This design was run with a modified .lib file in place of the original IHP SG13G2 PDK's. Gate delays, capacitances and power were changed (see the excerpt below), so these are not the results of the original IHP SG13G2. The PDK's .lef, .gds and wire RC files are unchanged.

===== src/rtl/genome_rle_pkg.sv =====
// Shared types and constants for the name run-length pipeline.
// Record layout {name, count}, word slicing and packer FSM encoding.
package genome_rle_pkg;

  localparam int STR_W = 128;
  localparam int CNT_W = 32;
  localparam int REC_W = STR_W + CNT_W;
  localparam int OUT_W = 32;
  localparam int WORDS_PER_REC = REC_W / OUT_W;
  localparam int IDX_W = 3;

  localparam logic [0:0] ST_IDLE = 1'b0;
  localparam logic [0:0] ST_SEND = 1'b1;

  typedef logic [REC_W-1:0] rec_t;

  // Word i of a record, most significant word first.
  function automatic logic [OUT_W-1:0] rec_word(
    input rec_t             r,
    input logic [IDX_W-1:0] i
  );
    logic [OUT_W-1:0] w;
    case (i)
      3'd0:    w = r[OUT_W*4 +: OUT_W];
      3'd1:    w = r[OUT_W*3 +: OUT_W];
      3'd2:    w = r[OUT_W*2 +: OUT_W];
      3'd3:    w = r[OUT_W*1 +: OUT_W];
      default: w = r[OUT_W*0 +: OUT_W];
    endcase
    return w;
  endfunction

endpackage


===== src/rtl/rle_record_fifo.sv =====
// Synchronous record FIFO, DEPTH entries (power of 2, >= 2).
// Ports: clk, reset, push/wdata, pop/rdata (registered on pop), full, empty.
module rle_record_fifo
  import genome_rle_pkg::*;
#(
  parameter int DEPTH = 4
) (
  input  logic clk,
  input  logic reset,
  input  logic push,
  input  rec_t wdata,
  input  logic pop,
  output rec_t rdata,
  output logic full,
  output logic empty
);

  localparam int AW = $clog2(DEPTH);

  rec_t        mem [DEPTH];
  logic [AW:0] wptr;
  logic [AW:0] rptr;
  logic        do_push;
  logic        do_pop;

  // Extra pointer bit separates full from empty.
  assign empty = (wptr == rptr);
  assign full  = (wptr[AW] != rptr[AW]) &&
                 (wptr[AW-1:0] == rptr[AW-1:0]);

  assign do_push = push && !full;
  assign do_pop  = pop && !empty;

  always_ff @(posedge clk) begin
    if (reset) begin
      wptr <= '0;
      rptr <= '0;
    end else begin
      if (do_push) wptr <= wptr + (AW+1)'(1);
      if (do_pop)  rptr <= rptr + (AW+1)'(1);
    end
  end

  always_ff @(posedge clk) begin
    if (do_push) mem[wptr[AW-1:0]] <= wdata;
    if (do_pop)  rdata <= mem[rptr[AW-1:0]];
  end

endmodule


===== src/rtl/rle_record_packer.sv =====
// Buffers {name,count} records and streams each as five 32-bit words.
// Ports: in_write/in_record/in_full, out_valid/ready/data/last,
// overflow (sticky), rec_count (records fully emitted).
module rle_record_packer
  import genome_rle_pkg::*;
#(
  parameter int DEPTH     = 4,
  parameter bit DROP_ZERO = 1'b1
) (
  input  logic             clk,
  input  logic             reset,
  input  logic             in_write,
  input  logic [REC_W-1:0] in_record,
  output logic             in_full,
  output logic             out_valid,
  input  logic             out_ready,
  output logic [OUT_W-1:0] out_data,
  output logic             out_last,
  output logic             overflow,
  output logic [31:0]      rec_count
);

  logic [0:0]       state;
  logic [IDX_W-1:0] idx;
  rec_t             hold;
  logic             empty;
  logic             zero_cnt;
  logic             wr_ok;
  logic             accept;
  logic             lastw;
  logic             done;
  logic             pop;

  assign zero_cnt = (in_record[CNT_W-1:0] == '0);
  assign wr_ok    = in_write && !in_full &&
                    !(DROP_ZERO && zero_cnt);

  assign out_valid = (state == ST_SEND);
  assign lastw     = (idx == IDX_W'(WORDS_PER_REC-1));
  assign accept    = out_valid && out_ready;
  assign done      = accept && lastw;

  // Refill the holding register when idle or as the
  // last word leaves, so records run back to back.
  assign pop = !empty && ((state == ST_IDLE) || done);

  assign out_data = out_valid ? rec_word(hold, idx) : '0;
  assign out_last = out_valid && lastw;

  rle_record_fifo #(
    .DEPTH (DEPTH)
  ) u_fifo (
    .clk   (clk),
    .reset (reset),
    .push  (wr_ok),
    .wdata (in_record),
    .pop   (pop),
    .rdata (hold),
    .full  (in_full),
    .empty (empty)
  );

  always_ff @(posedge clk) begin
    if (reset) begin
      state     <= ST_IDLE;
      idx       <= '0;
      overflow  <= 1'b0;
      rec_count <= '0;
    end else begin
      if (in_write && in_full) overflow <= 1'b1;
      if (done) rec_count <= rec_count + 32'd1;
      if (pop) begin
        state <= ST_SEND;
        idx   <= '0;
      end else if (done) begin
        state <= ST_IDLE;
        idx   <= '0;
      end else if (accept) begin
        idx <= idx + IDX_W'(1);
      end
    end
  end

endmodule


===== config.mk =====
export PLATFORM = ihp-sg13g2
export DESIGN_NAME = rle_record_packer
export DESIGN_NICKNAME = d
export VERILOG_FILES = /design/src/rtl/genome_rle_pkg.sv /design/src/rtl/rle_record_fifo.sv /design/src/rtl/rle_record_packer.sv
export SDC_FILE = /design/constraint.sdc
export NUM_CORES = 1
export LEC_CHECK = 0
export BUFFER_PORTS_ARGS = -buffer_cell sg13g2_buf_4
export CORE_MARGIN = 20
export CORE_UTILIZATION = 60
export CTS_BUF_LIST = sg13g2_buf_16
export CTS_CLUSTER_DIAMETER = 60
export CTS_CLUSTER_SIZE = 6
export DETAILED_ROUTE_END_ITERATION = 10
export HOLD_SLACK_MARGIN = 0.1
export LIB_FILES = /design/modified/sg13g2_stdcell_typ_1p20V_25C.lib
export PLACE_DENSITY_LB_ADDON = 0.05
export SETUP_SLACK_MARGIN = 0.4
export SLEW_MARGIN = 20
export SYNTH_ARGS = -nofsm -noshare
export SYNTH_HDL_FRONTEND = slang
export SYNTH_HIERARCHICAL = 1
export SYNTH_SLANG_ARGS = --single-unit

===== constraint.sdc =====
create_clock -name clk -period 2.04 [get_ports clk]
set_clock_uncertainty 0.2 [all_clocks]
set_input_delay 0.408 -clock clk [delete_from_list [all_inputs] [get_ports clk]]
set_output_delay 0.408 -clock clk [all_outputs]
set_load 0.1 [all_outputs]

===== ihp-sg13g2_excerpts/config.mk =====
# Excerpt of ihp-sg13g2/config.mk
# A value set with ?= is a default, which the design's own settings replace.
export DONT_USE_CELLS += \
sg13g2_lgcp_1 \
sg13g2_sighold \
sg13g2_slgcp_1 \
sg13g2_dfrbp_2
export IO_PLACER_V ?= Metal2
export IO_PLACER_H ?= Metal3
export CORE_MARGIN ?= 17.5
export PLACE_DENSITY ?= 0.65
export MIN_ROUTING_LAYER    ?= Metal2
export MAX_ROUTING_LAYER    ?= Metal5

===== ihp-sg13g2_excerpts/tech.lef =====
# Excerpt of ihp-sg13g2/lef/sg13g2_tech.lef
LAYER Metal1
  TYPE ROUTING ;
  DIRECTION HORIZONTAL ;
  PITCH 0.42 ;
  WIDTH 0.16 ;
END Metal1
LAYER Metal2
  TYPE ROUTING ;
  DIRECTION VERTICAL ;
  PITCH 0.48 ;
  WIDTH 0.20 ;
END Metal2
LAYER Metal3
  TYPE ROUTING ;
  DIRECTION HORIZONTAL ;
  PITCH 0.42 ;
  WIDTH 0.20 ;
END Metal3
LAYER Metal4
  TYPE ROUTING ;
  DIRECTION VERTICAL ;
  PITCH 0.48 ;
  WIDTH 0.20 ;
END Metal4
LAYER Metal5
  TYPE ROUTING ;
  DIRECTION HORIZONTAL ;
  PITCH 0.42 ;
  WIDTH 0.20 ;
END Metal5
# Excerpt of ihp-sg13g2/lef/sg13g2_stdcell.lef
SITE CoreSite
  CLASS CORE ;
  SIZE 0.48 BY 3.78 ;
END CoreSite

===== ihp-sg13g2_excerpts/setRC.tcl =====
# Excerpt of ihp-sg13g2/setRC.tcl
# kohm/um and pF/um, for estimates until the routed wires are extracted.
set_layer_rc -layer Metal2 -resistance 2.53519E-03 -capacitance 1.69121E-04
set_layer_rc -layer Metal3 -resistance 1.54329E-03 -capacitance 1.82832E-04
set_layer_rc -layer Metal4 -resistance 6.31424E-04 -capacitance 1.66454E-04
set_layer_rc -layer Metal5 -resistance 6.84051E-04 -capacitance 8.57431E-05
set_wire_rc -signal -resistance 2.07259E-03 -capacitance 1.73072E-04
set_wire_rc -clock -resistance 2.48603E-03 -capacitance 1.44812E-04

===== ihp-sg13g2_excerpts/modified/cells.lib =====
/* modified .lib (not the original values) */
/* An excerpt, not the whole library; the values are the modified ones that the flow read. It holds,
   for a selection of cell families, the type with the most instances after synthesis of run 1. Some
   cells of the worst setup path after synthesis of run 1 are included. Some of that path's arcs
   have their delay table, with only the index points near the path's slews and loads. Of an arc's
   conditions, only those that set its delay on the path are kept. The other tables are samples, cut
   to their first index points. Everything else is left out. */
/* /design/modified/sg13g2_stdcell_typ_1p20V_25C.lib (modified) */
library (sg13g2_stdcell_typ_1p20V_25C) {
  delay_model : table_lookup;
  capacitive_load_unit (1,pf);
  leakage_power_unit : "1pW";
  time_unit : "1ns";
  voltage_unit : "1V";
  nom_voltage : 1.2;
  power_lut_template (POWER_7x7ds1) {
    variable_1 : input_transition_time;
    variable_2 : total_output_net_capacitance;
  }
  lu_table_template (TIMING_DELAY_7x7ds1) {
    variable_1 : input_net_transition;
    variable_2 : total_output_net_capacitance;
  }
  power_lut_template (passive_POWER_7x1ds1) {
    variable_1 : input_transition_time;
  }
  cell (sg13g2_a21oi_1) {
    area : 9.072;
    pin (Y) {
      direction : "output";
      function : "!((A1*A2)+B1)";
      timing () {
        related_pin : "A2";
        timing_sense : negative_unate;
        timing_type : combinational;
        cell_rise (TIMING_DELAY_7x7ds1) {
          index_1 ("0.0966, 0.174");
          index_2 ("0.001, 0.0234");
          values ( \
            "0.0598496, 0.158139", \
            "0.0720979, 0.178183" \
          );
        }
      }
    }
    pin (A1) {
      direction : "input";
      capacitance : 0.00289336;
    }
    pin (A2) {
      direction : "input";
      capacitance : 0.00292751;
    }
    pin (B1) {
      direction : "input";
      capacitance : 0.00276316;
    }
  }
  cell (sg13g2_a22oi_1) {
    area : 10.8486;
    cell_leakage_power : 88.8736;
    pin (Y) {
      direction : "output";
      function : "!((A1*A2)+(B1*B2))";
    }
    pin (A1) {
      direction : "input";
      capacitance : 0.00297947;
    }
    pin (A2) {
      direction : "input";
      capacitance : 0.00297186;
    }
    pin (B1) {
      direction : "input";
      capacitance : 0.00291636;
    }
    pin (B2) {
      direction : "input";
      capacitance : 0.00289477;
    }
  }
  cell (sg13g2_and2_1) {
    area : 9.072;
    cell_leakage_power : 151.371;
    pin (X) {
      direction : "output";
      function : "(A*B)";
      timing () {
        related_pin : "A";
        timing_sense : positive_unate;
        timing_type : combinational;
        cell_rise (TIMING_DELAY_7x7ds1) {
          index_1 ("0.0186, 0.0966");
          index_2 ("0.001, 0.0234");
          values ( \
            "0.0464082, 0.0945574", \
            "0.068941, 0.117772" \
          );
        }
      }
    }
    pin (A) {
      direction : "input";
      capacitance : 0.00244086;
    }
    pin (B) {
      direction : "input";
      capacitance : 0.00243468;
    }
  }
  cell (sg13g2_buf_8) {
    area : 23.5872;
    cell_leakage_power : 775.813;
    pin (X) {
      direction : "output";
      function : "A";
      timing () {
        related_pin : "A";
        timing_sense : positive_unate;
        timing_type : combinational;
        cell_rise (TIMING_DELAY_7x7ds1) {
          index_1 ("0.0186, 0.0966, 0.174, 0.3294, 0.6408");
          index_2 ("0.001, 0.1872, 0.312");
          values ( \
            "0.0424615, 0.0978204, 0.131159", \
            "0.0711957, 0.127448, 0.160674", \
            "0.0898898, 0.147635, 0.180789", \
            "0.116921, 0.178058, 0.210944", \
            "0.154192, 0.222591, 0.254943" \
          );
        }
      }
      internal_power () {
        related_pin : "A";
        rise_power (POWER_7x7ds1) {
          index_1 ("0.0186, 0.0966");
          index_2 ("0.001, 0.1872, 0.312");
          values ( \
            "0.0391204, 0.0435945, 0.0438208", \
            "0.0383497, 0.0414457, 0.0425162" \
          );
        }
      }
    }
    pin (A) {
      direction : "input";
      capacitance : 0.00916538;
    }
  }
  cell (sg13g2_dfrbpq_1) {
    area : 48.9888;
    cell_leakage_power : 469.675;
    pin (Q) {
      direction : "output";
      function : "IQ";
      timing () {
        related_pin : "CLK";
        timing_sense : non_unate;
        timing_type : rising_edge;
        cell_rise (TIMING_DELAY_7x7ds1) {
          index_1 ("0.0186, 0.0966, 0.174");
          index_2 ("0.108, 0.18, 0.3");
          values ( \
            "0.30571, 0.439159, 0.661471", \
            "0.331159, 0.464693, 0.68744", \
            "0.348237, 0.481717, 0.705396" \
          );
        }
      }
    }
    pin (CLK) {
      direction : "input";
      capacitance : 0.00249271;
      internal_power () {
        rise_power (passive_POWER_7x1ds1) {
          index_1 ("0.0186, 0.0966, 0.174");
          values ( \
            "0.0123724, 0.0119398, 0.0119693" \
          );
        }
      }
    }
    pin (D) {
      direction : "input";
      capacitance : 0.00127766;
    }
    pin (RESET_B) {
      direction : "input";
      capacitance : 0.00457799;
    }
    ff (IQ,IQN) {
      clear : "RESET_B'";
      clocked_on : "CLK";
      next_state : "D";
    }
  }
  cell (sg13g2_inv_1) {
    area : 5.4432;
    cell_leakage_power : 47.8824;
    pin (Y) {
      direction : "output";
      function : "!(A)";
      timing () {
        related_pin : "A";
        timing_sense : negative_unate;
        timing_type : combinational;
        cell_rise (TIMING_DELAY_7x7ds1) {
          index_1 ("0.0186, 0.0966");
          index_2 ("0.001, 0.0234");
          values ( \
            "0.0129558, 0.053485", \
            "0.025095, 0.0802488" \
          );
        }
      }
    }
    pin (A) {
      direction : "input";
      capacitance : 0.00318287;
    }
  }
  cell (sg13g2_mux2_1) {
    area : 18.144;
    cell_leakage_power : 238.949;
    pin (X) {
      direction : "output";
      function : "(!S*A0)+(S*A1)";
      timing () {
        related_pin : "S";
        timing_sense : negative_unate;
        timing_type : combinational;
        when : "(A0 * !A1)";
        cell_fall (TIMING_DELAY_7x7ds1) {
          index_1 ("0.0186, 0.0966");
          index_2 ("0.001, 0.0234");
          values ( \
            "0.124746, 0.184216", \
            "0.154793, 0.214197" \
          );
        }
      }
      internal_power () {
        related_pin : "S";
        rise_power (POWER_7x7ds1) {
          index_1 ("0.0186, 0.0966, 0.174");
          index_2 ("0.001, 0.0234");
          values ( \
            "0.00889523, 0.00926822", \
            "0.00880572, 0.0091598", \
            "0.00877515, 0.00905984" \
          );
        }
      }
    }
    pin (A0) {
      direction : "input";
      capacitance : 0.00250249;
    }
    pin (A1) {
      direction : "input";
      capacitance : 0.00259615;
    }
    pin (S) {
      direction : "input";
      capacitance : 0.00454528;
    }
  }
  cell (sg13g2_nand2_1) {
    area : 7.2576;
    cell_leakage_power : 82.0581;
    pin (Y) {
      direction : "output";
      function : "!(A*B)";
    }
    pin (A) {
      direction : "input";
      capacitance : 0.00277049;
    }
    pin (B) {
      direction : "input";
      capacitance : 0.002859;
    }
  }
  cell (sg13g2_nand3_1) {
    area : 9.072;
    pin (Y) {
      direction : "output";
      function : "!(A*B*C)";
      timing () {
        related_pin : "B";
        timing_sense : negative_unate;
        timing_type : combinational;
        cell_fall (TIMING_DELAY_7x7ds1) {
          index_1 ("0.0186, 0.0966");
          index_2 ("0.001, 0.0234");
          values ( \
            "0.0421187, 0.149028", \
            "0.0626477, 0.176221" \
          );
        }
      }
    }
    pin (A) {
      direction : "input";
      capacitance : 0.00276458;
    }
    pin (B) {
      direction : "input";
      capacitance : 0.00288911;
    }
    pin (C) {
      direction : "input";
      capacitance : 0.00286;
    }
  }
  cell (sg13g2_nor2_1) {
    area : 7.2576;
    cell_leakage_power : 53.9003;
    pin (Y) {
      direction : "output";
      function : "!(A+B)";
    }
    pin (A) {
      direction : "input";
      capacitance : 0.00270621;
    }
    pin (B) {
      direction : "input";
      capacitance : 0.00259796;
    }
  }
  cell (sg13g2_nor2b_1) {
    area : 9.072;
    pin (Y) {
      direction : "output";
      function : "!(A+!B_N)";
      timing () {
        related_pin : "B_N";
        timing_sense : positive_unate;
        timing_type : combinational;
        cell_rise (TIMING_DELAY_7x7ds1) {
          index_1 ("0.0186, 0.0966, 0.174");
          index_2 ("0.001, 0.0234, 0.039");
          values ( \
            "0.0567936, 0.160527, 0.231465", \
            "0.0832889, 0.187218, 0.258374", \
            "0.100321, 0.204394, 0.275524" \
          );
        }
      }
    }
    pin (A) {
      direction : "input";
      capacitance : 0.0026019;
    }
    pin (B_N) {
      direction : "input";
      capacitance : 0.00201668;
    }
  }
  cell (sg13g2_o21ai_1) {
    area : 9.072;
    cell_leakage_power : 65.8528;
    pin (Y) {
      direction : "output";
      function : "!((A1+A2)*B1)";
      timing () {
        related_pin : "A1";
        timing_sense : negative_unate;
        timing_type : combinational;
        cell_rise (TIMING_DELAY_7x7ds1) {
          index_1 ("0.0186, 0.0966, 0.174");
          index_2 ("0.001, 0.0234");
          values ( \
            "0.0688467, 0.230336", \
            "0.0982087, 0.263713", \
            "0.117301, 0.292278" \
          );
        }
      }
    }
    pin (A1) {
      direction : "input";
      capacitance : 0.00367499;
    }
    pin (A2) {
      direction : "input";
      capacitance : 0.00364125;
    }
    pin (B1) {
      direction : "input";
      capacitance : 0.0034985;
    }
  }
  cell (sg13g2_or3_1) {
    area : 12.7008;
    cell_leakage_power : 79.2499;
    pin (X) {
      direction : "output";
      function : "(A+B+C)";
      timing () {
        related_pin : "A";
        timing_sense : positive_unate;
        timing_type : combinational;
        cell_rise (TIMING_DELAY_7x7ds1) {
          index_1 ("0.0186, 0.0966");
          index_2 ("0.001, 0.0234, 0.039");
          values ( \
            "0.0509996, 0.104436, 0.138967", \
            "0.0832992, 0.137047, 0.171546" \
          );
        }
      }
    }
    pin (A) {
      direction : "input";
      capacitance : 0.00285365;
    }
    pin (B) {
      direction : "input";
      capacitance : 0.00278039;
    }
    pin (C) {
      direction : "input";
      capacitance : 0.00264339;
    }
  }
  cell (sg13g2_tiehi) {
    area : 7.2576;
    cell_leakage_power : 48.1949;
    pin (L_HI) {
      direction : "output";
      function : "1";
    }
  }
  cell (sg13g2_xor2_1) {
    area : 14.5152;
    cell_leakage_power : 184.817;
    pin (X) {
      direction : "output";
      function : "(A^B)";
      timing () {
        related_pin : "A";
        timing_sense : non_unate;
        timing_type : combinational;
        cell_rise (TIMING_DELAY_7x7ds1) {
          index_1 ("0.0186, 0.0966, 0.174");
          index_2 ("0.001, 0.0234, 0.039");
          values ( \
            "0.0387593, 0.12584, 0.185482", \
            "0.0576441, 0.147686, 0.207522", \
            "0.069201, 0.166076, 0.226412" \
          );
        }
      }
    }
    pin (A) {
      direction : "input";
      capacitance : 0.00591763;
    }
    pin (B) {
      direction : "input";
      capacitance : 0.00528968;
    }
  }
}

The following results are with the modified .lib, not the original.
; Word level (Yosys, flattened, before mapping)
; Memory sizes are Yosys's and may differ from the RTL's. A register that Yosys moved wholly into a read port is not among the register bits.
; Index checks and enable logic that the tools add are counted.
[classes]
eq_ne = 7
bitwise_logic = 1
n_addsub = 4
n_reduce_logical = 18
mux = 6
[ops]
columns = cell, n
row1 = case mux 32 bit (4 select lines), 1
row2 = adder 32 x 1 -> 32 bit (second input constant), 1
row3 = logical NOT 32 bit, 1
row4 = two-way mux 32 bit, 1
row5 = logical AND 1 bit, 10
row6 = adder 3 x 1 -> 3 bit (second input constant), 3
row7 = equality test 3 x 2 -> 1 bit (second input constant), 2
row8 = two-way mux 1 bit, 4
row9 = equality test 3 x 1 -> 1 bit (second input constant), 1
row10 = equality test 3 bit, 1
row11 = equality test 3 bit (second input constant), 1
row12 = logical NOT 1 bit, 3
row13 = logical NOT 3 bit, 1
row14 = OR reduction 3 bit, 1
row15 = equality test 2 bit, 1
row16 = nonzero test 2 bit, 1
row17 = logical OR 1 bit, 1
row18 = inequality test 1 bit, 1
row19 = NOT 1 bit, 1
[totals]
mem_bits_rw = 640
in_bits = 164
output_inout_bits = 68
mem_count = 1
regBits = 43
[memory_table]
columns = name, words, word_bits, rd, rd_ports_with_merged_regs, write_ports, line
row1 = u_fifo.mem, 4, 160, 1, 1, 1, rle_record_fifo.sv:20  ; rec_t mem [DEPTH];

; Logic depth before layout (Yosys ltp)
; Gate-level depths: netlist of run 1.
[logic_depth]
depth_word = 8
ltp_mapped = 11
mapped_depth_nobuf = 7

; By module
; The synthesis of run 1 kept the hierarchy.
[modules_own_cells]
columns = mod, cells_per_inst, area_each_um2, seq_area_each_um2, n_inst
row1 = rle_record_fifo, 1940, 63603.8, 39485.0, 1
row2 = rle_record_packer, 428, 6117.6, 1812.6, 1

; Least setup slack after synthesis of run 1
; OpenSTA, ideal clock, no wires.
[synth_timing]
path_type = reg2reg
start = register state (netlist: out_valid)
end = register u_fifo.rdata[10], read port of u_fifo.mem
setup_time_ns = 0.081
slack_ns = 0.569
path_buffers = 5
t_arrival_ns = 1.190
stages_incl_launch_ff = 11
path_cell_list = dfrbpq_1 buf_8 and2_1 buf_4 nand3_1 a21oi_1 nor2b_1 buf_4 buf_8 buf_16 mux2_1
[synth_via]
elab_chain_len = 5
[synth_rtl]
columns = element, line
row1 = "start, declared", rle_record_packer.sv:23  ; logic [0:0] state;
row2 = "start signal, assigned", rle_record_packer.sv:65  ; state <= ST_IDLE;
row3 = "start signal, assigned", rle_record_packer.sv:73  ; state <= ST_SEND;
row4 = "start signal, assigned", rle_record_packer.sv:76  ; state <= ST_IDLE;
row5 = logical AND 1 bit, rle_record_packer.sv:40  ; assign accept = out_valid && out_ready;
row6 = logical AND 1 bit, rle_record_packer.sv:41  ; assign done = accept && lastw;
row7 = logical OR 1 bit *, rle_record_packer.sv:45  ; assign pop = !empty && ((state == ST_IDLE) || done);
row8 = logical AND 1 bit *, rle_record_packer.sv:45
row9 = named net pop, rle_record_packer.sv:32  ; logic pop;
row10 = logical AND 1 bit *, rle_record_fifo.sv:32  ; assign do_pop = pop && !empty;
row11 = "end, declared", rle_record_fifo.sv:13  ; output rec_t rdata,
; Mark *: on every way through the listed nets, which the timed path passes. The rest lies on a longest branch.
; A chain may end at the register's enable or synchronous reset.

; Final worst setup path of run 1
[layout_timing]
start = register idx[1]
end = output port out_data[18]
[layout_via]
elab_chain_len = 3
[layout_rtl]
columns = element, line
row1 = "start, declared", rle_record_packer.sv:24  ; logic [IDX_W-1:0] idx;
row2 = "start signal, assigned", rle_record_packer.sv:79  ; idx <= idx + IDX_W'(1);
row3 = "equality test 3 x 2 -> 1 bit, or another cell as far along", genome_rle_pkg.sv:23  ; case (i)
row4 = case mux 32 bit (4 select lines) *, genome_rle_pkg.sv:23
row5 = two-way mux 32 bit *, rle_record_packer.sv:47  ; assign out_data = out_valid ? rec_word(hold, idx) : '0;
row6 = "end, declared", rle_record_packer.sv:17  ; output logic [OUT_W-1:0] out_data,
; Mark *: on every way between the ends. The rest lies on a longest branch, timed or not.

; Use of the excerpt's cells after synthesis of run 1
[synth_cell_usage]
columns = lib_cell, n, total_area_um2
row1 = mux2_1, 855, 15513.1
row2 = dfrbpq_1, 843, 41297.6
row3 = buf_8, 72, 1698.3
row4 = a22oi_1, 64, 694.3
row5 = o21ai_1, 43, 390.1
row6 = nor2_1, 39, 283.0
row7 = and2_1, 35, 317.5
row8 = nor2b_1, 19, 172.4
row9 = inv_1, 15, 81.6
row10 = a21oi_1, 14, 127.0
row11 = nand2_1, 12, 87.1
row12 = nand3_1, 10, 90.7
row13 = or3_1, 8, 101.6
row14 = xor2_1, 7, 101.6
row15 = tiehi, 2, 14.5
row16 = other types (20), 330, 8750.9
row17 = total, 2368, 69721.3

; Slew, load and delay along the worst setup path after synthesis of run 1
; OpenSTA, ideal clock, no wires.
[synth_launch]
path_type = reg2reg
launch_clock_arrival_ns = 0.0000
[synth_path_arcs]
columns = lib_cell, pins, edge_in_out, input_slew_ns, fanout, output_load_pF, arc_delay_ns
row1 = dfrbpq_1, CLK->Q, rise->rise, 0.0000, 2, 0.1093, 0.3021
row2 = buf_8, A->X, rise->rise, 0.2999, 10, 0.0251, 0.1196
row3 = and2_1, A->X, rise->rise, 0.0296, 1, 0.0041, 0.0563
row4 = buf_4, A->X, rise->rise, 0.0218, 7, 0.0230, 0.0688
row5 = nand3_1, B->Y, rise->fall, 0.0305, 4, 0.0136, 0.1059
row6 = a21oi_1, A2->Y, fall->rise, 0.1066, 3, 0.0080, 0.0924
row7 = nor2b_1, B_N->Y, rise->rise, 0.0710, 1, 0.0041, 0.0891
row8 = buf_4, A->X, rise->rise, 0.0444, 3, 0.0228, 0.0779
row9 = buf_8, A->X, rise->rise, 0.0310, 8, 0.1344, 0.0868
row10 = buf_16, A->X, rise->rise, 0.0602, 10, 0.0459, 0.0646
row11 = mux2_1, S->X, rise->fall, 0.0206, 1, 0.0013, 0.1263
[synth_capture]
t_arrival_ns = 1.1899
required_ns = 1.7593
slack_ns = 0.5694

The following results are with the modified .lib, not the original.
==> results of run 1 <==
## how the worst max path moves through the flow
stage                                   to              startpoint  slack (ps)  cells after the start
4_1_cts                       out_data[14]     idx[1]$_SDFFE_PP0P_         100                      7
5_1_grt                       out_data[18]     idx[1]$_SDFFE_PP0P_         -60                      8
3_5_place_dp   u_fifo/mem[0][10]$_DFFE_PP_           in_record[25]        -140                     10
3_3_place_gp    u_fifo/mem[0][9]$_DFFE_PP_            in_record[9]        -140                     10
6_report                      out_data[18]     idx[1]$_SDFFE_PP0P_          40                      8
2_1_floorplan   u_fifo/rdata[10]$_DFFE_PP_  out_valid$_SDFFE_PP0P_         570                     10
## power by group through the flow
stage / Combinational [uW] / Clock, uW / Sequential, uW
6_report: 17500 / 21900 / 35600
5_1_grt: 18200 / 22400 / 35900
4_1_cts: 14500 / 21400 / 35000
3_5_place_dp: 8420 / 0 / 35500
3_3_place_gp: 8240 / 0 / 35200
2_1_floorplan: 6930 / 0 / 34600
## registers in the layout (all words and copies together), names as in the netlist
signal	cells
u_fifo/rdata	160
overflow	1
u_fifo/rptr	3
u_fifo/wptr	3
rec_count	32
u_fifo/mem	640
out_valid	1
idx	3
## critical path: cells and delay by family, from the launching register on
family          cells  cell delay, ps
simple gates        2             290
compound gates      2             340
flops               1             170
buf+inv             4             270
## layout make-up
class                           instances  area (sq um)
Sequential cell                       843         41300
Multi-Input combinational cell       1328         24900
Timing Repair Buffer                 1535         23500
Clock buffer                          205          9300
Fill cell                            2163          9230
Tie cell                              843          6120
Inverter                               15          81.6
Clock inverter                          7          39.9
Antenna cell                            1          5.44
## timing repair
action / CTS / global route
endpoints found under the hold margin: 825 / 288
gates resized for setup: 115 / 154
endpoints found under the setup margin: 659 / 721
setup buffers: 25 / 22
hold buffers: 757 / 217
pin swaps: 56 / 69
## metal layers
layer   track usage  share of wire
Metal4      0.00520          0.068
Metal2        0.383           0.56
Metal5            0        0.00060
Metal3        0.207           0.37
## placed cells by master, fill, tap and decap left out, drive strengths merged, types with 2 or more instances in the layout
master | Yosys | routed
a21oi | 14 | 14
or4 | 2 | 2
dfrbpq | 843 | 843
mux2 | 855 | 855
nand3 | 10 | 10
nor2b | 19 | 19
mux4 | 160 | 160
or3 | 12 | 12
xor2 | 7 | 7
a22oi | 64 | 64
nor2 | 40 | 40
or2 | 2 | 2
nand4 | 9 | 9
nor4 | 18 | 18
nand2 | 12 | 12
buf | 180 | 766
and3 | 2 | 2
tiehi | 2 | 843
nor3 | 18 | 18
dlygate4sd3 | 0 | 974
o21ai | 43 | 43
and2 | 35 | 35
xnor2 | 4 | 4
inv | 15 | 22
## cells by family (layout without fill, tap and decap cells)
kind of cell / count (synthesis) / count (layout) / synth area share
compound gates: 121 / 121 / 0.0174
xor+xnor: 11 / 11 / 0.00229
buf+inv: 195 / 1762 / 0.0521
flops: 843 / 843 / 0.592
mux: 1015 / 1015 / 0.310
other cells: 2 / 844 / 0.000208
simple gates: 181 / 181 / 0.0257
## per-stage QoR
step	worst slack (ps)	std cells	power, uW
final	40.2	4777	75100
after global routing	-57.5	4777	76500
after CTS	104	4537	70900
after detailed placement	-138	3543	43900
after global placement	-140	3543	43400
after floorplan	569	3209	41500
==> impl_metrics.csv, run 1 <==
group,metric,value,unit
setup_path,r2r_cells,7,
floorplanning,start_util,0.609,
global_routing,grt_pass1_wl,241000,um
setup_path,crit_required,1430,ps
logic_synthesis,netlist_top_cells_area,"dfrbpq_1 (59%), mux2_1 (22%), mux4_1 (8.7%), buf_8 (2.4%), buf_16 (1.6%)",
setup_path,worstSetupPathType,"reg2out",
floorplanning,rows,89,
layout,synthToLayoutAreaGrowth,51.0,%
clock_tree,clk_latency,310,ps
power,p_int,60800,uW
job,maxCapViolations,0,
timing,drv_slew,0,
timing,finalSetupTns,0,ps
detailed_routing,wl,201000,um
timing,hold_viol,0,
clock_tree,cts_tree,"done",
place,placed_area,0.0779,sq mm
logic_synthesis,synth.yosys.seq_area_share,0.592,
setup_path,startpoint_type,"flop",
logic_synthesis,synth_top_area_share,0.592,
timing,drv_fanout,1,
power,powerDensity,714,mW/mm^2
detailed_routing,route.vias.total,31358,
setup_path,crit_fanout,5,
logic_synthesis,syn_area,0.0697,sq mm
floorplanning,design.die.area,0.145,sq mm
clock_tree,cts.path.max_buffers,4,
global_routing,antenna_found_initial,4,
detailed_routing,routed-wl-metal3,74000,um
timing,rsz0062_at_grt,"true",
clock_tree,clockRootBuffer,"buf_16",
detailed_routing,drc_errors,0,
clock_tree,h-tree-depth,5,
setup_path,r2r-end,"u_fifo/rdata[41]$_DFFE_PP_",
timing,slew_headroom,0.855,
detailed_routing,vias_per_cell,6.56,
setup_path,max_stage_delay,180,ps
detailed_routing,drt_iter0_markers,2626,
timing,fin_crit_sh,0.980,
timing,fmax,500,MHz
floorplanning,num_tap_cells,0,
logic_synthesis,synth_common_cells,"mux2_1 (855), dfrbpq_1 (843), mux4_1 (160), buf_8 (72), a22oi_1 (64)",
global_routing,grt_max_degree,17,
place,port_buffers,231,
logic_synthesis,synth_ff_type,"dfrbpq_1",
power,share_comb_of_total_power,0.234,
clock_tree,path_clk_slew,20,ps
clock_tree,cts_sinks,843,
outcome,status,"finished, violations left",
logic_synthesis,syn_inst,2368,
layout,drive_above_1_share,0.140,
floorplanning,die_w,381,um
power,power_leakage,1.93,uW
detailed_routing,drt_first_pass_iters,5,
logic_synthesis,yosysUniqueCellTypes,35,
global_routing,grt_usage,0.144,
layout,final_nets,4921,
global_routing,overflow,0,
timing,worstMarginPinSlew,364,ps
place,dp_hpwl,102000,um
setup_path,crit_chain,"nor2b_2 -> buf_8 -> buf_16 -> buf_1 -> a22oi_1 -> o21ai_1 -> and2_2 -> buf_16",
logic_synthesis,ys_warn_count,4,
timing,setup_violations,0,
global_routing,first_global_vias,29297,
setup_path,crit_arrival,1390,ps
timing,holdWs,72.3,ps
detailed_routing,metal4_length,13700,um
setup_path,critPathCaptureType,"output pin",
setup_path,crit_path_top_delay_cell,"o21ai_1",
power,p_sw_frac,0.191,
layout,design_area,0.105,sq mm
floorplanning,top_level_ports,232,
detailed_routing,metal2_length,113000,um
clock_tree,numCtsBuffers,191,
hold_path,hp-start,"rec_count[6]$_SDFFE_PP0P_",
power,seqPwrFrac,0.474,
timing,period_minus_slack,2000,ps
logic_synthesis,synth_largest_area_cell,"dfrbpq_1",
power,clockPowerShare,0.292,
hold_path,hold_class,"reg2reg",
setup_path,crit_top_cell,"buf_16",
logic_synthesis,syn_area_per_cell,29.4,sq um
power,switchingPower,14300,uW
setup_path,reg2reg_from,"u_fifo/rptr[1]$_SDFFE_PP0P_",
logic_synthesis,yosysMostFrequentCell,"mux2_1",
hold_path,min_path_cells,2,
hold_path,min_to,"rec_count[6]$_SDFFE_PP0P_",
outcome,violations,"fanout limit",
layout,final_core_utilization,0.919,
logic_synthesis,ys_ff_latch,843,
place,place.gp.congestion,0.522,
floorplanning,core,0.114,sq mm
floorplanning,die_y,381,um
setup_path,rrSetupSlack,350,ps
power,irDropWorstVdd,14.5,mV
detailed_routing,drt-wirelength-per-cell,42.1,um
detailed_routing,ant_nets,0,
No activity file was read; power rests on OpenSTA's default activity.
==> run 2, diff against run 1 <==
--- a/config.mk
+++ b/config.mk
@@ -6,8 +6,10 @@
 export NUM_CORES = 1
 export LEC_CHECK = 0
 export BUFFER_PORTS_ARGS = -buffer_cell sg13g2_buf_4
+export CELL_PAD_IN_SITES_DETAIL_PLACEMENT = 0
+export CELL_PAD_IN_SITES_GLOBAL_PLACEMENT = 1
 export CORE_MARGIN = 20
-export CORE_UTILIZATION = 60
+export CORE_UTILIZATION = 57
 export CTS_BUF_LIST = sg13g2_buf_16
 export CTS_CLUSTER_DIAMETER = 60
 export CTS_CLUSTER_SIZE = 6
@@ -16,7 +18,6 @@
 export LIB_FILES = /design/modified/sg13g2_stdcell_typ_1p20V_25C.lib
 export PLACE_DENSITY_LB_ADDON = 0.05
 export SETUP_SLACK_MARGIN = 0.4
-export SLEW_MARGIN = 20
 export SYNTH_ARGS = -nofsm -noshare
 export SYNTH_HDL_FRONTEND = slang
 export SYNTH_HIERARCHICAL = 1
The following results are with the modified .lib, not the original.
==> run 2 against run 1 <==
  * The run still ends with fanout limit unresolved
  * Setup slack improved by 90 ps
  * Cell area decreased by 0.50%
  * Register-to-register slack improved by 60 ps
  * Via count is 12% lower
  * Combinational power fell by 5%
  * Power fell by 2.0%
  * Clock-buffer cell count rose by 2
  * Worst hold slack about the same
  * Global-route usage shrank 1.7 points
==> impl_metrics.csv, run 2 (same netlist as run 1, synthesis figures left out) <==
group,metric,value,unit
outcome,status,"finished, violations left",
clock_tree,cts_tree,"done",
setup_path,max_stage_delay,130,ps
outcome,violations,"fanout limit",
floorplanning,rows,91,
setup_path,crit_fanout,5,
detailed_routing,drt-wirelength-per-cell,34.4,um
setup_path,worst-path-stages,12,
place,dp_hpwl,102000,um
timing,fin_crit_sh,0.936,
layout,final_core_utilization,0.871,
setup_path,cp_top_family,"buffers and inverters",
setup_path,worstSetupPathType,"reg2out",
layout,layout_commonest_cell,"dlygate4sd3_1",
power,share_comb_of_total_power,0.226,
detailed_routing,vias_per_cell,5.77,
clock_tree,numCtsBuffers,192,
power,switchingPower,12800,uW
power,powerDensity,703,mW/mm^2
setup_path,cp_num_buf_inv,8,
clock_tree,cts.path.max_buffers,4,
timing,rsz0062_at_grt,"true",
floorplanning,num_tap_cells,0,
setup_path,crit_arrival,1300,ps
detailed_routing,route.vias.total,27588,
clock_tree,clk_latency,310,ps
setup_path,r2r-end,"u_fifo/rdata[7]$_DFFE_PP_",
place,placed_area,0.0781,sq mm
power,power_leakage,2.15,uW
place,place.gp.congestion,0.563,
setup_path,cp-endpoint,"out_data[18]",
global_routing,first_global_vias,28479,
floorplanning,top_level_ports,232,
global_routing,grt_pass1_wl,226000,um
timing,drv_slew,0,
layout,final_cell_mix,"dlygate4sd3_1 (987), mux2_1 (847), tiehi (843)",
floorplanning,design.die.area,0.152,sq mm
job,maxCapViolations,0,
timing,period_minus_slack,1910,ps
timing,setup_violations,0,
layout,largest_reg_flops,640,
power,p_sw_frac,0.174,
layout,final_nets,4917,
global_routing,overflow,0,
detailed_routing,drc_errors,0,
floorplanning,core,0.120,sq mm
detailed_routing,wl,164000,um
place,post-place-cells,3546,
power,irDropWorstVdd,12.9,mV
setup_path,rrSetupSlack,410,ps
layout,stdcell_count,4779,
setup_path,reg2reg_from,"u_fifo/rptr[0]$_SDFFE_PP0P_",
setup_path,crit_top_cell,"buf_8",
global_routing,grt_max_degree,17,
clock_tree,h-tree-depth,5,
timing,finalSetupTns,0,ps
floorplanning,start_util,0.580,
detailed_routing,ant_nets,0,
power,clockPowerShare,0.295,
timing,hold_viol,0,
power,seqPwrFrac,0.479,
setup_path,crit_chain,"buf_8 -> buf_1 -> buf_8 -> nor3_2 -> buf_8 -> buf_2 -> buf_8 -> buf_8 -> a22oi_1 -> o21ai_1 -> and2_2 -> buf_8",
timing,worstMarginPinSlew,317,ps
hold_path,hold_class,"reg2reg",
setup_path,crit_path_top_delay_cell,"dfrbpq_2",
layout,design_area,0.105,sq mm
global_routing,antenna_found_initial,13,
setup_path,critical_path.startpoint,"idx[1]$_SDFFE_PP0P_",
place,port_buffers,231,
detailed_routing,drt_iter0_markers,1424,
clock_tree,path_clk_slew,20,ps
setup_path,r2r_cells,5,
global_routing,grt_usage,0.127,
detailed_routing,drt_first_pass_iters,5,
layout,synthToLayoutAreaGrowth,50.2,%
timing,fmax,524,MHz
setup_path,crit_required,1430,ps
floorplanning,die_y,390,um
timing,drv_fanout,1,
floorplanning,die_w,390,um
power,p_int,60800,uW
clock_tree,cts_sinks,843,
setup_path,critPathCaptureType,"output pin",
setup_path,startpoint_type,"flop",
timing,slew_headroom,0.873,
clock_tree,clockRootBuffer,"buf_16",
layout,drive_above_1_share,0.130,
## run 2: cell types whose count changed in the layout (fill, tap and decap cells not counted), moves of 3 or more
cell and delta:
antennanp +6, buf_1 +32, buf_16 -16, buf_2 -27, buf_4 -8, buf_8 +3, dlygate4sd3_1 +13, inv_1 -3
mux2_1 +3, mux2_2 -3
## run 2: final cells by class
type,count,area [sq um]
Timing Repair Buffer,1530,22900
Clock buffer,207,9390
Antenna cell,7,38.1
Sequential cell,843,41300
Multi-Input combinational cell,1328,24900
Tie cell,843,6120
Inverter,15,81.6
Clock inverter,6,41.7
Fill cell,3085,15500
## run 2: through the flow
stage | total power, uW | setup slack [ps] | hold slack (ps)
2_1_floorplan | 41500 | 569 | 17.9
3_3_place_gp | 43500 | -127 | 12.3
3_5_place_dp | 43900 | -150 | 17.5
4_1_cts | 71100 | 106 | 28.3
5_1_grt | 75500 | 5.95 | 103
6_report | 73600 | 130 | 72.4
## run 2: how the worst min path moves through the flow
stage | slack [ps] | end | startpoint | cells after the start
after detailed placement | 20 | overflow$_SDFFE_PP0P_ | overflow$_SDFFE_PP0P_ | 2
final | 70 | rec_count[31]$_SDFFE_PP0P_ | rec_count[31]$_SDFFE_PP0P_ | 2
after CTS | 30 | u_fifo/mem[0][113]$_DFFE_PP_ | u_fifo/mem[0][113]$_DFFE_PP_ | 1
after global routing | 100 | rec_count[31]$_SDFFE_PP0P_ | rec_count[31]$_SDFFE_PP0P_ | 2
after floorplan | 20 | u_fifo/mem[1][0]$_DFFE_PP_ | u_fifo/mem[1][0]$_DFFE_PP_ | 1
after global placement | 10 | overflow$_SDFFE_PP0P_ | overflow$_SDFFE_PP0P_ | 2
## run 2: tightest hold or removal path: stages (launching register included)
cell and delay (ps):
dfrbpq_1 130, nor2_1 30, mux2_1 90
## run 2: power groups by stage
stage / clock network (uW) / logic [uW] / registers [uW]
4_1_cts: 21600 / 14400 / 35000
5_1_grt: 22400 / 17500 / 35600
3_5_place_dp: 0 / 8460 / 35400
2_1_floorplan: 0 / 6930 / 34600
3_3_place_gp: 0 / 8310 / 35200
6_report: 21700 / 16600 / 35300
## run 2: layer usage
metal	routed length, um	part of all wire	global-route usage	vias up
Metal1	-	-	-	13706
Metal3	66000	0.40	0.194	541
Metal2	94300	0.57	0.325	13329
Metal5	100	0.00061	0	-
Metal4	3920	0.024	0.000851	12
## run 2: what timing repair did
| item | 4_1_cts | 5_1_grt |
|---|---|---|
| endpoints found under the setup margin | 494 | 219 |
| setup buffers | 17 | 9 |
| hold endpoints to repair | 825 | 273 |
| hold buffers | 756 | 231 |
| pin swaps | 56 | 44 |
| resized for setup | 84 | 47 |
==> run 3, diff against run 2 <==
--- a/config.mk
+++ b/config.mk
@@ -20,5 +20,4 @@
 export SETUP_SLACK_MARGIN = 0.4
 export SYNTH_ARGS = -nofsm -noshare
 export SYNTH_HDL_FRONTEND = slang
-export SYNTH_HIERARCHICAL = 1
 export SYNTH_SLANG_ARGS = --single-unit
The following results are with the modified .lib, not the original.
==> run 3 against run 2 <==
  * The run still ends with fanout limit unresolved
  * Via count fell by 1.0%
  * Critical endpoint is now out_data[14]
  * Critical path type unchanged
  * Highest routed layer unchanged
  * Worst hold slack improved by 1.8 ps
  * First-iteration DRC count rose by 2.0%
  * Final cell count fell by 0.33%
  * Setup slack got worse by 9.1 ps
  * Global-route usage rose by 0.13 points
  * Sequential power rose by 3%
  * Combinational power rose by 22%
==> impl_metrics.csv, run 3 <==
group,metric,value,unit
detailed_routing,metal2_length,90200,um
detailed_routing,wl,163000,um
logic_synthesis,syn_inst,2383,
global_routing,first_global_vias,28326,
clock_tree,numCtsBuffers,192,
global_routing,overflow,0,
detailed_routing,drc_errors,0,
power,power,78300,uW
timing,worstMarginPinSlew,326,ps
logic_synthesis,synth_largest_area_cell,"dfrbpq_1",
timing,period_minus_slack,1920,ps
hold_path,hold_class,"reg2reg",
detailed_routing,ant_nets,0,
outcome,status,"finished, violations left",
timing,fmax,521,MHz
detailed_routing,routed-wl-metal3,69300,um
clock_tree,cts.path.max_buffers,4,
detailed_routing,top_layer_used,"Metal5",
logic_synthesis,synth_ff_type,"dfrbpq_1",
detailed_routing,vias_per_cell,5.73,
job,maxCapViolations,0,
timing,drv_fanout,1,
layout,final_core_utilization,0.874,
logic_synthesis,synth_top_area_share,0.593,
global_routing,grt_pass1_wl,227000,um
layout,layout_commonest_cell,"dlygate4sd3_1",
timing,fin_crit_sh,0.941,
timing,hold_viol,0,
clock_tree,clockRootBuffer,"buf_16",
timing,slew_headroom,0.870,
clock_tree,cts_tree,"done",
clock_tree,cts_sinks,843,
layout,design_area,0.105,sq mm
floorplanning,design.die.area,0.152,sq mm
hold_path,min_path_cells,3,
setup_path,crit_arrival,1310,ps
detailed_routing,route.vias.total,27307,
clock_tree,h-tree-depth,5,
place,port_buffers,231,
detailed_routing,metal4_length,3110,um
logic_synthesis,netlist_top_cells_area,"dfrbpq_1 (59%), mux2_1 (22%), mux4_1 (8.7%), buf_16 (2.3%), buf_8 (1.4%)",
floorplanning,num_tap_cells,0,
global_routing,grt_max_degree,17,
logic_synthesis,ys_ff_latch,843,
timing,setup_violations,0,
setup_path,r2r_cells,11,
setup_path,crit_required,1430,ps
outcome,violations,"fanout limit",
place,placed_area,0.0783,sq mm
logic_synthesis,synth_common_cells,"dfrbpq_1 (843), mux2_1 (838), mux4_1 (160), buf_1 (73), a22oi_1 (65)",
logic_synthesis,syn_area_per_cell,29.2,sq um
global_routing,grt_usage,0.128,
layout,final_cell_mix,"dlygate4sd3_1 (1008), tiehi (843), dfrbpq_1 (839)",
setup_path,startpoint_type,"flop",
setup_path,worstSetupPathType,"reg2out",
floorplanning,die_y,390,um
floorplanning,rows,91,
place,dp_hpwl,104000,um
timing,drv_slew,0,
layout,largest_reg_flops,640,
timing,rsz0062_at_grt,"true",
layout,synthToLayoutAreaGrowth,50.8,%
floorplanning,start_util,0.580,
detailed_routing,drt-wirelength-per-cell,34.2,um
setup_path,crit_fanout,7,
detailed_routing,drt_first_pass_iters,5,
floorplanning,core,0.120,sq mm
logic_synthesis,ys_warn_count,1,
setup_path,critPathCaptureType,"output pin",
place,post-place-cells,3523,
floorplanning,die_w,390,um
layout,antenna_cells,0,
floorplanning,top_level_ports,232,
logic_synthesis,yosysUniqueCellTypes,35,
place,place.gp.congestion,0.563,
global_routing,antenna_found_initial,0,
layout,final_nets,4905,
clock_tree,clk_latency,310,ps
clock_tree,path_clk_slew,20,ps
timing,finalSetupTns,0,ps
power,power_leakage,2.18,uW
logic_synthesis,synth.yosys.seq_area_share,0.593,
power,irDropWorstVdd,17.2,mV
layout,stdcell_count,4763,
layout,drive_above_1_share,0.132,
power,powerDensity,746,mW/mm^2
logic_synthesis,yosysMostFrequentCell,"dfrbpq_1",
detailed_routing,drt_iter0_markers,1453,
logic_synthesis,syn_area,0.0697,sq mm
[run 3: cell types whose count changed in the layout (fill, tap and decap cells not counted), sizes merged, moves of 7 or more]
cell	before	now
dlygate4sd3	987	1008
antennanp	7	0
mux2	855	838
nor2b	19	8
buf	750	739
nor4	18	11
nor3	18	11
xor2	7	21
[run 3: cells by family after synthesis]
family,after synthesis,share of synthesized area
xor+xnor,28,0.00583
mux,998,0.306
simple gates,168,0.0228
compound gates,119,0.0173
flops,843,0.593
buf+inv,226,0.0555
other cells,1,0.000104
[run 3: layer usage]
metal,global-route usage,vias to the layer above
Metal5,0,-
Metal4,0.00140,6
Metal3,0.203,503
Metal2,0.319,13200
Metal1,-,13598
[run 3: area by class of cell]
cell class / count / area (sq um)
Sequential cell: 843 / 41300
Multi-Input combinational cell: 1313 / 24600
Timing Repair Buffer: 1540 / 23600
Fill cell: 3012 / 15100
Clock buffer: 207 / 9390
Tie cell: 843 / 6120
Clock inverter: 9 / 58.1
Inverter: 8 / 43.5
[run 3: critical path, stage by stage (launching register included)]
cell and delay, ps:
dfrbpq_2 150, nor2b_2 130, buf_8 90, buf_16 50
buf_1 40, a22oi_1 140, o21ai_1 200, and2_2 110
buf_8 80
[run 3: worst paths after layout]
kind	startpoint	end	slack, ps
setup / recovery	idx[1]$_SDFFE_PP0P_	out_data[14]	120
hold reg to reg	rec_count[0]$_SDFFE_PP0P_	rec_count[1]$_SDFFE_PP0P_	70
setup reg to reg	idx[1]$_SDFFE_PP0P_	rec_count[11]$_SDFFE_PP0P_	410
hold / removal	rec_count[0]$_SDFFE_PP0P_	rec_count[1]$_SDFFE_PP0P_	70
[run 3: through the flow]
step	setup slack (ps)	hold WS [ps]
6_report	121	74.2
5_1_grt	26.6	104
4_1_cts	102	28.5
3_5_place_dp	242	-9.49
3_3_place_gp	252	-19.1
2_1_floorplan	576	16.3
[run 3: power breakdown]
group	switching (uW)	internal, uW
logic	6370	13800
clock network	6100	15600
registers	2190	34200
[run 3: timing repair]
action,in CTS,in global routing
hold buffers,750,258
pin swaps,76,55
cloned,0,0
endpoints found under the hold margin,834,256
endpoints found under the setup margin,86,95
setup buffers,8,8
gates resized for setup,98,24
